[config.mk]
export PLATFORM = ihp-sg13g2
export DESIGN_NAME = spy_recorder
export DESIGN_NICKNAME = d
export VERILOG_FILES = /design/src/rtl/spy_recorder.sv
export SDC_FILE = /design/constraint.sdc
export NUM_CORES = 1
export LEC_CHECK = 0
export BUFFER_PORTS_ARGS = -buffer_cell sg13g2_buf_1
export CAP_MARGIN = 20
export CELL_PAD_IN_SITES_DETAIL_PLACEMENT = 0
export CELL_PAD_IN_SITES_GLOBAL_PLACEMENT = 1
export CORE_MARGIN = 20
export CORE_UTILIZATION = 40
export CTS_CLUSTER_DIAMETER = 40
export CTS_CLUSTER_SIZE = 7
export DETAILED_ROUTE_END_ITERATION = 8
export PLACE_DENSITY_LB_ADDON = 0.05
export SLEW_MARGIN = 15
export SYNTH_ARGS = -nofsm -noshare
export SYNTH_HDL_FRONTEND = slang
export SYNTH_SLANG_ARGS = --single-unit
[constraint.sdc]
create_clock -name clock -period 3.6 [get_ports clock]
set_input_delay 0.72 -clock clock [delete_from_list [all_inputs] [get_ports clock]]
set_output_delay 0.72 -clock clock [all_outputs]
set_load 0.02 [all_outputs]
[src/rtl/spy_recorder.sv]
// Capture-side spy memory controller: circular recording, delayed freeze after a
// trigger, and oldest-first block readout of the frozen contents.
module spy_recorder #(
  parameter int DATAWIDTH    = 64,
  parameter int MEMWIDTH     = 6,
  parameter int FREEZE_DELAY = 8
) (
  input  logic                  clock,
  input  logic                  reset,
  input  logic [DATAWIDTH:0]    data_in,
  input  logic                  data_valid,
  input  logic                  freeze_req,
  input  logic                  unfreeze,
  input  logic [1:0]            playback,
  output logic                  spy_write_enable,
  output logic [MEMWIDTH-1:0]   spy_write_addr,
  output logic [DATAWIDTH:0]    spy_write_data,
  output logic                  spy_read_enable,
  output logic [MEMWIDTH-1:0]   spy_read_addr,
  input  logic [DATAWIDTH:0]    spy_read_data,
  input  logic                  readout_start,
  output logic [DATAWIDTH:0]    readout_data,
  output logic                  readout_valid,
  input  logic                  readout_ready,
  output logic                  readout_last,
  output logic                  frozen,
  output logic                  wrapped,
  output logic [1:0]            state_dbg
);

  typedef enum logic [1:0] {
    ST_RECORD  = 2'd0,
    ST_POST    = 2'd1,
    ST_FROZEN  = 2'd2,
    ST_READOUT = 2'd3
  } state_t;

  localparam logic [MEMWIDTH:0]   DEPTH_C = {1'b1, {MEMWIDTH{1'b0}}};
  localparam logic [MEMWIDTH-1:0] FD_W    = MEMWIDTH'(FREEZE_DELAY);

  state_t                state_q, state_d;
  logic                  wen_q, wen_d;
  logic [MEMWIDTH-1:0]   waddr_q, waddr_d;
  logic [DATAWIDTH:0]    wdata_q, wdata_d;
  logic [MEMWIDTH:0]     count_q, count_d;
  logic [MEMWIDTH-1:0]   post_q, post_d;
  logic [MEMWIDTH-1:0]   raddr_q, raddr_d;
  logic [MEMWIDTH:0]     issue_left_q, issue_left_d;
  logic [MEMWIDTH:0]     xfer_left_q, xfer_left_d;
  logic [DATAWIDTH:0]    buf0_q, buf0_d, buf1_q, buf1_d;
  logic                  wr_ptr_q, wr_ptr_d, rd_ptr_q, rd_ptr_d;
  logic [1:0]            occ_q, occ_d;
  logic                  inflight_q, inflight_d;

  logic                  rec_ok, recording, pop, push, abort, issue, last_xfer, wrapped_w;
  logic [2:0]            occ_plus;

  // Readout handshake: a word moves when readout_valid && readout_ready in the same
  // cycle; while valid is high and ready is low, data/valid/last do not change.
  always_comb begin
    rec_ok    = (playback == 2'b00);
    recording = rec_ok && data_valid && (state_q == ST_RECORD || state_q == ST_POST);
    wrapped_w = (count_q == DEPTH_C);
    abort     = (state_q == ST_READOUT) && !rec_ok;
    pop       = (state_q == ST_READOUT) && (occ_q != 2'd0) && readout_ready;
    push      = (state_q == ST_READOUT) && inflight_q && !abort;
    last_xfer = pop && (xfer_left_q == {{MEMWIDTH{1'b0}}, 1'b1});
    occ_plus  = {1'b0, occ_q} + {2'b00, inflight_q};
    // Counting this cycle's pop keeps one read per cycle flowing under ready=1.
    issue     = (state_q == ST_READOUT) && rec_ok && (issue_left_q != '0) &&
                (occ_plus < (pop ? 3'd3 : 3'd2));
  end

  always_ff @(posedge clock) begin
    if (reset) state_q <= ST_RECORD;
    else       state_q <= state_d;
  end

  always_comb begin
    state_d = state_q;
    case (state_q)
      ST_RECORD: begin
        if (rec_ok && freeze_req)
          state_d = (FREEZE_DELAY == 0) ? ST_FROZEN : ST_POST;
      end
      ST_POST: begin
        if (recording && post_q == {{(MEMWIDTH-1){1'b0}}, 1'b1}) state_d = ST_FROZEN;
      end
      ST_FROZEN: begin
        if (rec_ok && unfreeze)                              state_d = ST_RECORD;
        else if (rec_ok && readout_start && count_q != '0)   state_d = ST_READOUT;
      end
      ST_READOUT: begin
        if (abort || last_xfer) state_d = ST_FROZEN;
      end
      default: state_d = ST_RECORD;
    endcase
  end

  always_comb begin
    wen_d        = recording;
    waddr_d      = waddr_q;
    wdata_d      = wdata_q;
    count_d      = count_q;
    post_d       = post_q;
    raddr_d      = raddr_q;
    issue_left_d = issue_left_q;
    xfer_left_d  = xfer_left_q;
    buf0_d       = buf0_q;
    buf1_d       = buf1_q;
    wr_ptr_d     = wr_ptr_q;
    rd_ptr_d     = rd_ptr_q;
    occ_d        = occ_q;
    inflight_d   = issue;
    if (recording) begin
      waddr_d = waddr_q + 1'b1;
      wdata_d = data_in;
      if (!wrapped_w) count_d = count_q + 1'b1;
    end
    if (state_q == ST_RECORD && rec_ok && freeze_req) post_d = FD_W;
    else if (state_q == ST_POST && recording)         post_d = post_q - 1'b1;
    if (state_q == ST_FROZEN && rec_ok) begin
      if (unfreeze) begin
        waddr_d = '1;
        count_d = '0;
      end else if (readout_start && count_q != '0) begin
        raddr_d      = wrapped_w ? waddr_q + 1'b1 : '0;
        issue_left_d = count_q;
        xfer_left_d  = count_q;
      end
    end
    if (state_q == ST_READOUT) begin
      if (issue) begin
        raddr_d      = raddr_q + 1'b1;
        issue_left_d = issue_left_q - 1'b1;
      end
      if (push) begin
        if (wr_ptr_q) buf1_d = spy_read_data;
        else          buf0_d = spy_read_data;
        wr_ptr_d = ~wr_ptr_q;
      end
      if (pop) begin
        rd_ptr_d    = ~rd_ptr_q;
        xfer_left_d = xfer_left_q - 1'b1;
      end
      occ_d = occ_q + {1'b0, push} - {1'b0, pop};
      if (abort || last_xfer) begin
        occ_d        = 2'd0;
        wr_ptr_d     = 1'b0;
        rd_ptr_d     = 1'b0;
        inflight_d   = 1'b0;
        issue_left_d = '0;
      end
    end
  end

  always_ff @(posedge clock) begin
    if (reset) begin
      wen_q        <= 1'b0;
      waddr_q      <= '1;
      wdata_q      <= '0;
      count_q      <= '0;
      post_q       <= '0;
      raddr_q      <= '0;
      issue_left_q <= '0;
      xfer_left_q  <= '0;
      buf0_q       <= '0;
      buf1_q       <= '0;
      wr_ptr_q     <= 1'b0;
      rd_ptr_q     <= 1'b0;
      occ_q        <= 2'd0;
      inflight_q   <= 1'b0;
    end else begin
      wen_q        <= wen_d;
      waddr_q      <= waddr_d;
      wdata_q      <= wdata_d;
      count_q      <= count_d;
      post_q       <= post_d;
      raddr_q      <= raddr_d;
      issue_left_q <= issue_left_d;
      xfer_left_q  <= xfer_left_d;
      buf0_q       <= buf0_d;
      buf1_q       <= buf1_d;
      wr_ptr_q     <= wr_ptr_d;
      rd_ptr_q     <= rd_ptr_d;
      occ_q        <= occ_d;
      inflight_q   <= inflight_d;
    end
  end

  always_comb begin
    spy_write_enable = wen_q;
    spy_write_addr   = waddr_q;
    spy_write_data   = wdata_q;
    spy_read_enable  = issue;
    spy_read_addr    = raddr_q;
    readout_valid    = (state_q == ST_READOUT) && (occ_q != 2'd0);
    readout_data     = rd_ptr_q ? buf1_q : buf0_q;
    readout_last     = readout_valid && (xfer_left_q == {{MEMWIDTH{1'b0}}, 1'b1});
    frozen           = (state_q == ST_FROZEN) || (state_q == ST_READOUT);
    wrapped          = wrapped_w;
    state_dbg        = state_q;
  end

endmodule
### Word-level counts from Yosys, hierarchy flattened

Index checks and enable logic that the tools add are counted.

| cells by class | value |
|---|---|
| reduce and logical (&&, ||, !) cells | 41 |
| $add $sub $neg | 9 |
| bitwise logic cells | 2 |
| mux-type cells | 41 |
| equal/unequal tests | 10 |
| $lt $le $gt $ge | 1 |

Operators with widths:

| cell | count |
|---|---|
| two-way mux 7 bit | 15 |
| two-way mux 65 bit | 1 |
| two-way mux 6 bit | 9 |
| logical AND 1 bit | 22 |
| nonzero test 7 bit | 2 |
| subtractor 7 x 1 -> 7 bit, second input constant | 2 |
| adder 6 x 1 -> 6 bit, second input constant | 2 |
| two-way mux 2 bit | 6 |
| two-way mux 4 bit | 2 |
| one-hot mux 2 bit (4 select lines) | 1 |
| nonzero test 2 bit | 4 |
| adder 7 x 1 -> 7 bit, second input constant | 1 |
| == test 7 x 1 -> 1 bit, second input constant | 1 |
| == test 7 bit, second input constant | 1 |
| two-way mux 1 bit | 7 |
| == test 6 x 1 -> 1 bit, second input constant | 1 |
| != test 2 x 1 -> 1 bit, second input constant | 3 |
| AND reduction 3 bit | 2 |
| subtractor 6 x 1 -> 6 bit, second input constant | 1 |
| == test 2 bit, second input constant | 2 |
| logical NOT 2 bit | 2 |
| AND reduction 2 bit | 2 |
| AND reduction 4 bit | 1 |
| adder 2 x 1 -> 3 bit | 1 |
| 9 further kinds | 13 |

| word-level totals | value |
|---|---|
| register bits after elaboration | 242 |
| output and inout port bits | 150 |
| input bits | 139 |
| word-level logic and storage cells | 120 |

### Longest topological paths before layout

Gate-level depths: netlist of run 1.

| depth | value |
|---|---|
| depth after elaboration | 9 |
| depth in mapped cells | 11 |
| gate-level depth less buffers | 7 |

### Worst setup path before layout of run 1

Ideal clock, no wire load.

| path | value |
|---|---|
| kind | input -> output |
| start point | input playback[0] |
| end point | output spy_read_enable |
| required time | 2.880 ns |
| slack | 1.529 ns |
| data arrival time | 1.351 ns |
| stages on the path | 6 |
| buffers on the path | 2 |
| cells stage by stage | or2_1 buf_2 nor2_1 nand4_1 buf_8 inv_1 |

| between the ends | value |
|---|---|
| longest elaborated chain between the ends | 4 |

RTL lines:

| item | RTL line | text |
|---|---|---|
| from (decl) | 14 | `input logic [1:0] playback,` |
| logical NOT 2 bit | 61 | `rec_ok = (playback == 2'b00);` |
| logical AND 1 bit (3 in a row) | 70 | `issue = (state_q == ST_READOUT) && rec_ok && (issue_left_q != '0) &&` |
| to (decl) | 18 | `output logic spy_read_enable,` |

No other way between the ends.

### Worst setup path after layout of run 1

| path | value |
|---|---|
| start point | register rd_ptr_q |
| end point | output readout_data[49] |

| between the ends | value |
|---|---|
| longest elaborated chain between the ends | 1 |

RTL lines:

| item | RTL line | text |
|---|---|---|
| from (decl) | 51 | `logic wr_ptr_q, wr_ptr_d, rd_ptr_q, rd_ptr_d;` |
| from (signal assigned) | 185 | `rd_ptr_q <= rd_ptr_d;` |
| two-way mux 65 bit | 198 | `readout_data = rd_ptr_q ? buf1_q : buf0_q;` |
| to (decl) | 22 | `output logic [DATAWIDTH:0] readout_data,` |

No other way between the ends.

==> results of run 1 <==
[power breakdown]
part	switching, W	internal (W)
clock network	0.00121	0.00345
registers	0.0000134	0.00368
logic	0.000139	0.0000596
total	0.00137	0.00719
[metrics by stage]
step / std cells / hold slack [ns] / total power (W) / util [%] / instance area (sq um)
5_1_grt: 1910 / 0.3085 / 0.008767 / 55.32 / 28850
4_1_cts: 1910 / 0.2949 / 0.008605 / 55.32 / 28850
3_5_place_dp: 1794 / 0.2892 / 0.003913 / 47.57 / 24800
3_3_place_gp: 1794 / 0.2842 / 0.003914 / 47.57 / 24800
6_report: 1910 / 0.2925 / 0.008554 / 55.32 / 28850
2_1_floorplan: 1490 / 0.2726 / 0.003822 / - / 22920
[flip-flops by register name, indices dropped and copies added (netlist names)]
register / cells
post_q: 6
spy_write_data: 65
issue_left_q: 7
inflight_q: 1
state_dbg: 2
spy_write_enable: 1
rd_ptr_q: 1
spy_write_addr: 6
xfer_left_q: 7
wr_ptr_q: 1
buf0_q: 65
occ_q: 2
spy_read_addr: 6
count_q: 7
buf1_q: 65
[routing by layer]
metal	global-route usage [%]	wire [um]
Metal4	0	743
Metal3	14.68	22670
Metal5	0	0
Metal2	20.81	24850
[final cells by class]
class	instances	area [sq um]
clock buffer	90	3865
clock inverter	26	176.0
fill	2968	23300
inverter	14	76.20
multi-input combinational	890	8168
sequential	242	11860
tie	242	1756
timing repair buffer	406	2948
[synth_stat cells, drive strengths merged (3+ instances only)]
cell type / instances
nor2: 48
a22oi: 9
o21ai: 19
a21o: 4
nand3: 12
buf: 102
nor3: 16
nand3b: 4
inv: 14
a221oi: 8
nor2b: 8
and2: 8
dfrbpq: 242
xnor2: 13
nand4: 8
nand2: 410
nor4: 3
xor2: 8
mux2: 69
or2: 7
a21oi: 222
nand2b: 7
[logic make-up after synthesis]
logic type | Yosys count
simple gates | 538
compound gates | 262
flops | 242
buf+inv | 116
mux | 69
xor+xnor | 21
other cells | 1
[worst min-delay path, cell delays in order (launching register included)]
cell      delay [ns]
dfrbpq_1        0.17
nand2_1         0.03
a21oi_1         0.05
[worst min-delay path by stage]
stage / from / end / slack (ns)
after floorplan: buf0_q[0] / buf0_q[0] / 0.27
after global placement: spy_write_data[32] / spy_write_data[32] / 0.28
after detailed placement: buf0_q[4] / buf0_q[4] / 0.29
after CTS: spy_write_data[1] / spy_write_data[1] / 0.29
after global routing: buf0_q[51] / buf0_q[51] / 0.31
final: spy_write_data[1] / spy_write_data[1] / 0.29
==> impl_metrics.toml, run 1 <==
[synth]
yosys.area.top_type_share_pct = 55.99
synth_compound_area_share_pct = 11.57
yosys.area.top_type = "dfrbpq_1"
synth.area.mux_share_pct = 5.912
ys_warn_count = 1
synth-seq-cells = 242
synthCells = 1249
synth-simple-area-share_pct = 19.65
synth_ff_type = "dfrbpq_1"
synthTopCellsByArea = "dfrbpq_1, nand2_1, a21oi_1, mux2_1, buf_1"
synth_comb_area_leader = "simple AND/OR/NAND/NOR gates"
synthXorXnorAreaFrac_pct = 1.439
ys_seq_area_share_pct = 55.99
syn_area_sq_um = 21180
synth.distinct_cells = 38
syn_area_per_cell_sq_um = 16.95

[setup_path]
cp_slowest_stage_delay_ns = 0.28
cp_top_family = "buffers and inverters"
critPathRequiredTime_ns = 2.88
reg2reg_to = "buf1_q[23]"
endpoint = "readout_data[49]"
worstSetupStartpoint = "rd_ptr_q"
crit_top_cell = "buf_1"
arrival_ns = 1.77
start_kind = "flop"
cp_slowest_cell = "dfrbpq_1"
rrSetupSlack_ns = 1.79
reg2reg_from = "state_dbg[0]"
worstSetupPathType = "flop to output pin"
cp.buffers_inverters = 4
crit_path_max_fanout = 8
path_depth = 5
cp_cell_sequence = "buf_1, buf_1, buf_1, mux2_1, buf_1"
critPathCaptureType = "output pin"
worstRegToRegCells = 8

[floorplan]
initial_core_util_pct = 40.61
core.rowCount = 60
nWellTaps = 0
io_pins = 289
die_x_um = 270.1
core_sq_um = 52150
die_y_um = 270.1
die_area_sq_um = 72950

[global_routing]
grt_pass1_wl_um = 74120
antenna_found_initial = 0
grt_max_degree = 17
grt_util_all_layers_pct = 8.719
grt_overflow = 0
grt_pass1_vias = 10644

[timing]
finalCritPeriodShare_pct = 69.22
slew_headroom_pct = 86.69
fin_skew_ns = 0.006638
slew_violations = 0
drv_fanout = 1
rsz0062_at_grt = "no"
setup_violations = 0
hold_viol = 0
fmax_mhz = 401.3
max_slew.worst_pin.slew_ns = 0.3337
setup_ws_ns = 1.108
fin_tns_setup_ns = 0
layout_min_cycle_time_ns = 2.492

[clock_tree]
cts_max_path_buffers = 3
ctsHoldBuffers = 0
cts_made_buffers = 77
clk_latency_ns = 0.38
cts_sinks = 242
cts.clk_slew.worst_paths_ns = 0.02
ctsRootBufferMaster = "buf_8"
cts_resized = 0
cts_tree = "done"
htree_num_levels = 4
cts_setup_buffers = 0

[final_layout]
syn_to_final_growth_pct = 36.22
nets = 2012
diodes = 0
mostFrequentLayoutCells = "nand2_1, buf_1, dfrbpq_1, tiehi, a21oi_1"
final_common_cell = "nand2_1"
drive_above_1_share_pct = 6.021

[detailed_routing]
drtIter0Drc = 334
drtPass1Iterations = 4
drtAntennaViolNets = 0
wl_um = 48260
vias_per_cell = 5.124
drc_errors = 0
avgRoutedWirePerCell_um = 25.26
vias = 9786

[worst_hold_path]
hold_class = "flop to flop"
holdPathStages = 2

[outcome]
status = "finished with violations"
violations = "max-fanout violations"

[power]
leakage_nw = 1610
power_density_nw_per_um2 = 296.5
ir_drop_mv = 5.582

[run]
maxCapViolCount = 0

[place]
pre_cts_slack_ns = 1.117
port_buffers = 288
dp.final_hpwl_um = 38110
finalWeightedCongestion = 0.5659
Note: power is estimated with default switching activity, not from simulation.
==> run 2: changes to the inputs <==
Clock period 3.6 ns to 2.5 ns, I/O delays scaled along.
==> run 2 against run 1 <==
The run now ends clean. Sequential cell count did not move. Power rose by 26%. Global-route usage barely moved. Clock power rose by 10%. Via count rose by 0.14%. Worst setup slack got worse by 0.67 ns. Sequential power rose by 44%. Cell area fell by 2.8%. Critical path depth fell by 1. Critical path type unchanged. Critical endpoint is now readout_data[52]. Highest routed layer unchanged.
==> impl_metrics.toml, run 2 (same netlist as run 1, synthesis figures left out) <==
[global_routing]
antenna_found_initial = 0
grt-busiest-layer = "Metal2"
grt_pass1_wl_um = 73970
use_metal3_pct = 14.65
grt_util_metal4_pct = 0
grt_util_all_layers_pct = 8.671
grt_pass1_vias = 10606
grt_max_degree = 9
grt_overflow = 0
grtUsagemetal2_pct = 20.62

[clock_tree]
cts_made_buffers = 65
cts.clk_slew.worst_paths_ns = 0.02
htree_num_levels = 3
clk_latency_ns = 0.33
cts_max_path_buffers = 3
cts_tree = "done"
cts_sinks = 242
ctsRootBufferMaster = "buf_8"
cts_resized = 0
ctsHoldBuffers = 0
cts_setup_buffers = 0

[timing]
drv_fanout = 0
fin_skew_ns = 0.008783
slew_headroom_pct = 86.18
rsz0062_at_grt = "no"
finalCritPeriodShare_pct = 82.65
layout_min_cycle_time_ns = 2.066
hold_viol = 0
slew_violations = 0
max_slew.worst_pin.slew_ns = 0.3465
fmax_mhz = 484.0
fin_tns_setup_ns = 0
setup_violations = 0

[detailed_routing]
wl_um = 48120
drtIter0Drc = 413
vias = 9800
drtAntennaViolNets = 0
vias_per_cell = 5.112
avgRoutedWirePerCell_um = 25.10
drtPass1Iterations = 4
drc_errors = 0

[setup_path]
worstSetupPathType = "flop to output pin"
rrSetupSlack_ns = 0.93
arrival_ns = 1.57
critPathCaptureType = "output pin"
worstRegToRegCells = 7
cp_cell_sequence = "buf_1, buf_1, mux2_1, buf_1"
reg2reg_from = "state_dbg[0]"
start_kind = "flop"
cp_slowest_cell = "dfrbpq_1"
crit_path_max_fanout = 8
cp_slowest_stage_delay_ns = 0.32
critPathRequiredTime_ns = 2.00
reg2reg_to = "buf1_q[56]"
crit_top_cell = "buf_1"

[run]
maxCapViolCount = 0

[worst_hold_path]
holdPathEnd = "buf0_q[8]"
holdPathStages = 2
min-delay-start = "buf0_q[8]"
hold_class = "flop to flop"

[floorplan]
core_sq_um = 52150
die_area_sq_um = 72950
initial_core_util_pct = 40.61
core.rowCount = 60
io_pins = 289
die_y_um = 270.1
nWellTaps = 0
die_x_um = 270.1

[final_layout]
drive_above_1_share_pct = 5.790
mostFrequentLayoutCells = "buf_1, nand2_1, dfrbpq_1, tiehi, a21oi_1"
nets = 2017
syn_to_final_growth_pct = 32.35
post-route-util_pct = 53.75
final_common_cell = "buf_1"
diodes = 0

[power]
power_density_nw_per_um2 = 383.9
ir_drop_mv = 8.131
leakage_nw = 1624

[place]
dp.final_hpwl_um = 38540
finalWeightedCongestion = 0.5761
port_buffers = 288

[outcome]
status = "finished, final reports clean"
-- run 2: cell types whose count changed in the layout (fill, tap and decap cells not counted), sizes merged --
| cell | previous run | this run |
|---|---|---|
| buf | 496 | 491 |
| inv | 40 | 52 |
-- run 2: power by group --
group / internal [W] / total [W] / switching (W)
combinational: 0.0000886 / 0.000290 / 0.000201
clock: 0.00364 / 0.00516 / 0.00152
sequential: 0.00529 / 0.00531 / 0.0000192
-- run 2: layout make-up --
cell class	instances	area [sq um]
fillers	3060	24120
clock buffers	68	2823
repair buffers	423	3094
flip-flops and latches	242	11860
inverters	14	76.20
tie cells	242	1756
multi-input cells	890	8168
clock inverters	38	254.0
-- run 2: worst max-delay path by stage --
stage | slack, ns | cells after the start | endpoint | start
2_1_floorplan | 0.87 | 6 | spy_read_enable | playback[0]
3_3_place_gp | 0.60 | 8 | buf1_q[39] | playback[0]
3_5_place_dp | 0.54 | 10 | spy_write_data[15] | playback[0]
4_1_cts | 0.37 | 4 | readout_data[51] | rd_ptr_q
5_1_grt | 0.27 | 4 | readout_data[51] | rd_ptr_q
6_report | 0.43 | 4 | readout_data[52] | rd_ptr_q
-- run 2: critical path, delay by kind of cell, from the launching register on --
| family | cells | cell delay, ns |
|---|---|---|
| mux | 1 | 0.25 |
| buf+inv | 3 | 0.68 |
| flops | 1 | 0.32 |
-- run 2: per-layer routing --
metal	routed length (um)	vias up
Metal5	0	-
Metal4	393	0
Metal3	22760	64
Metal2	24970	4335
Metal1	-	5401
-- run 2: metrics by stage --
step                      cell area [sq um]  worst slack [ns]  power [W]  instances  hold WS, ns
after global routing                  28030            0.2708    0.01103       1917       0.2994
after floorplan                       22920            0.8686   0.005503       1490       0.2726
after detailed placement              24950            0.5427   0.005638       1811       0.2882
final                                 28030            0.4338    0.01076       1917       0.2905
after CTS                             28030            0.3701    0.01081       1917       0.2949
after global placement                24940            0.6019   0.005639       1810       0.2837
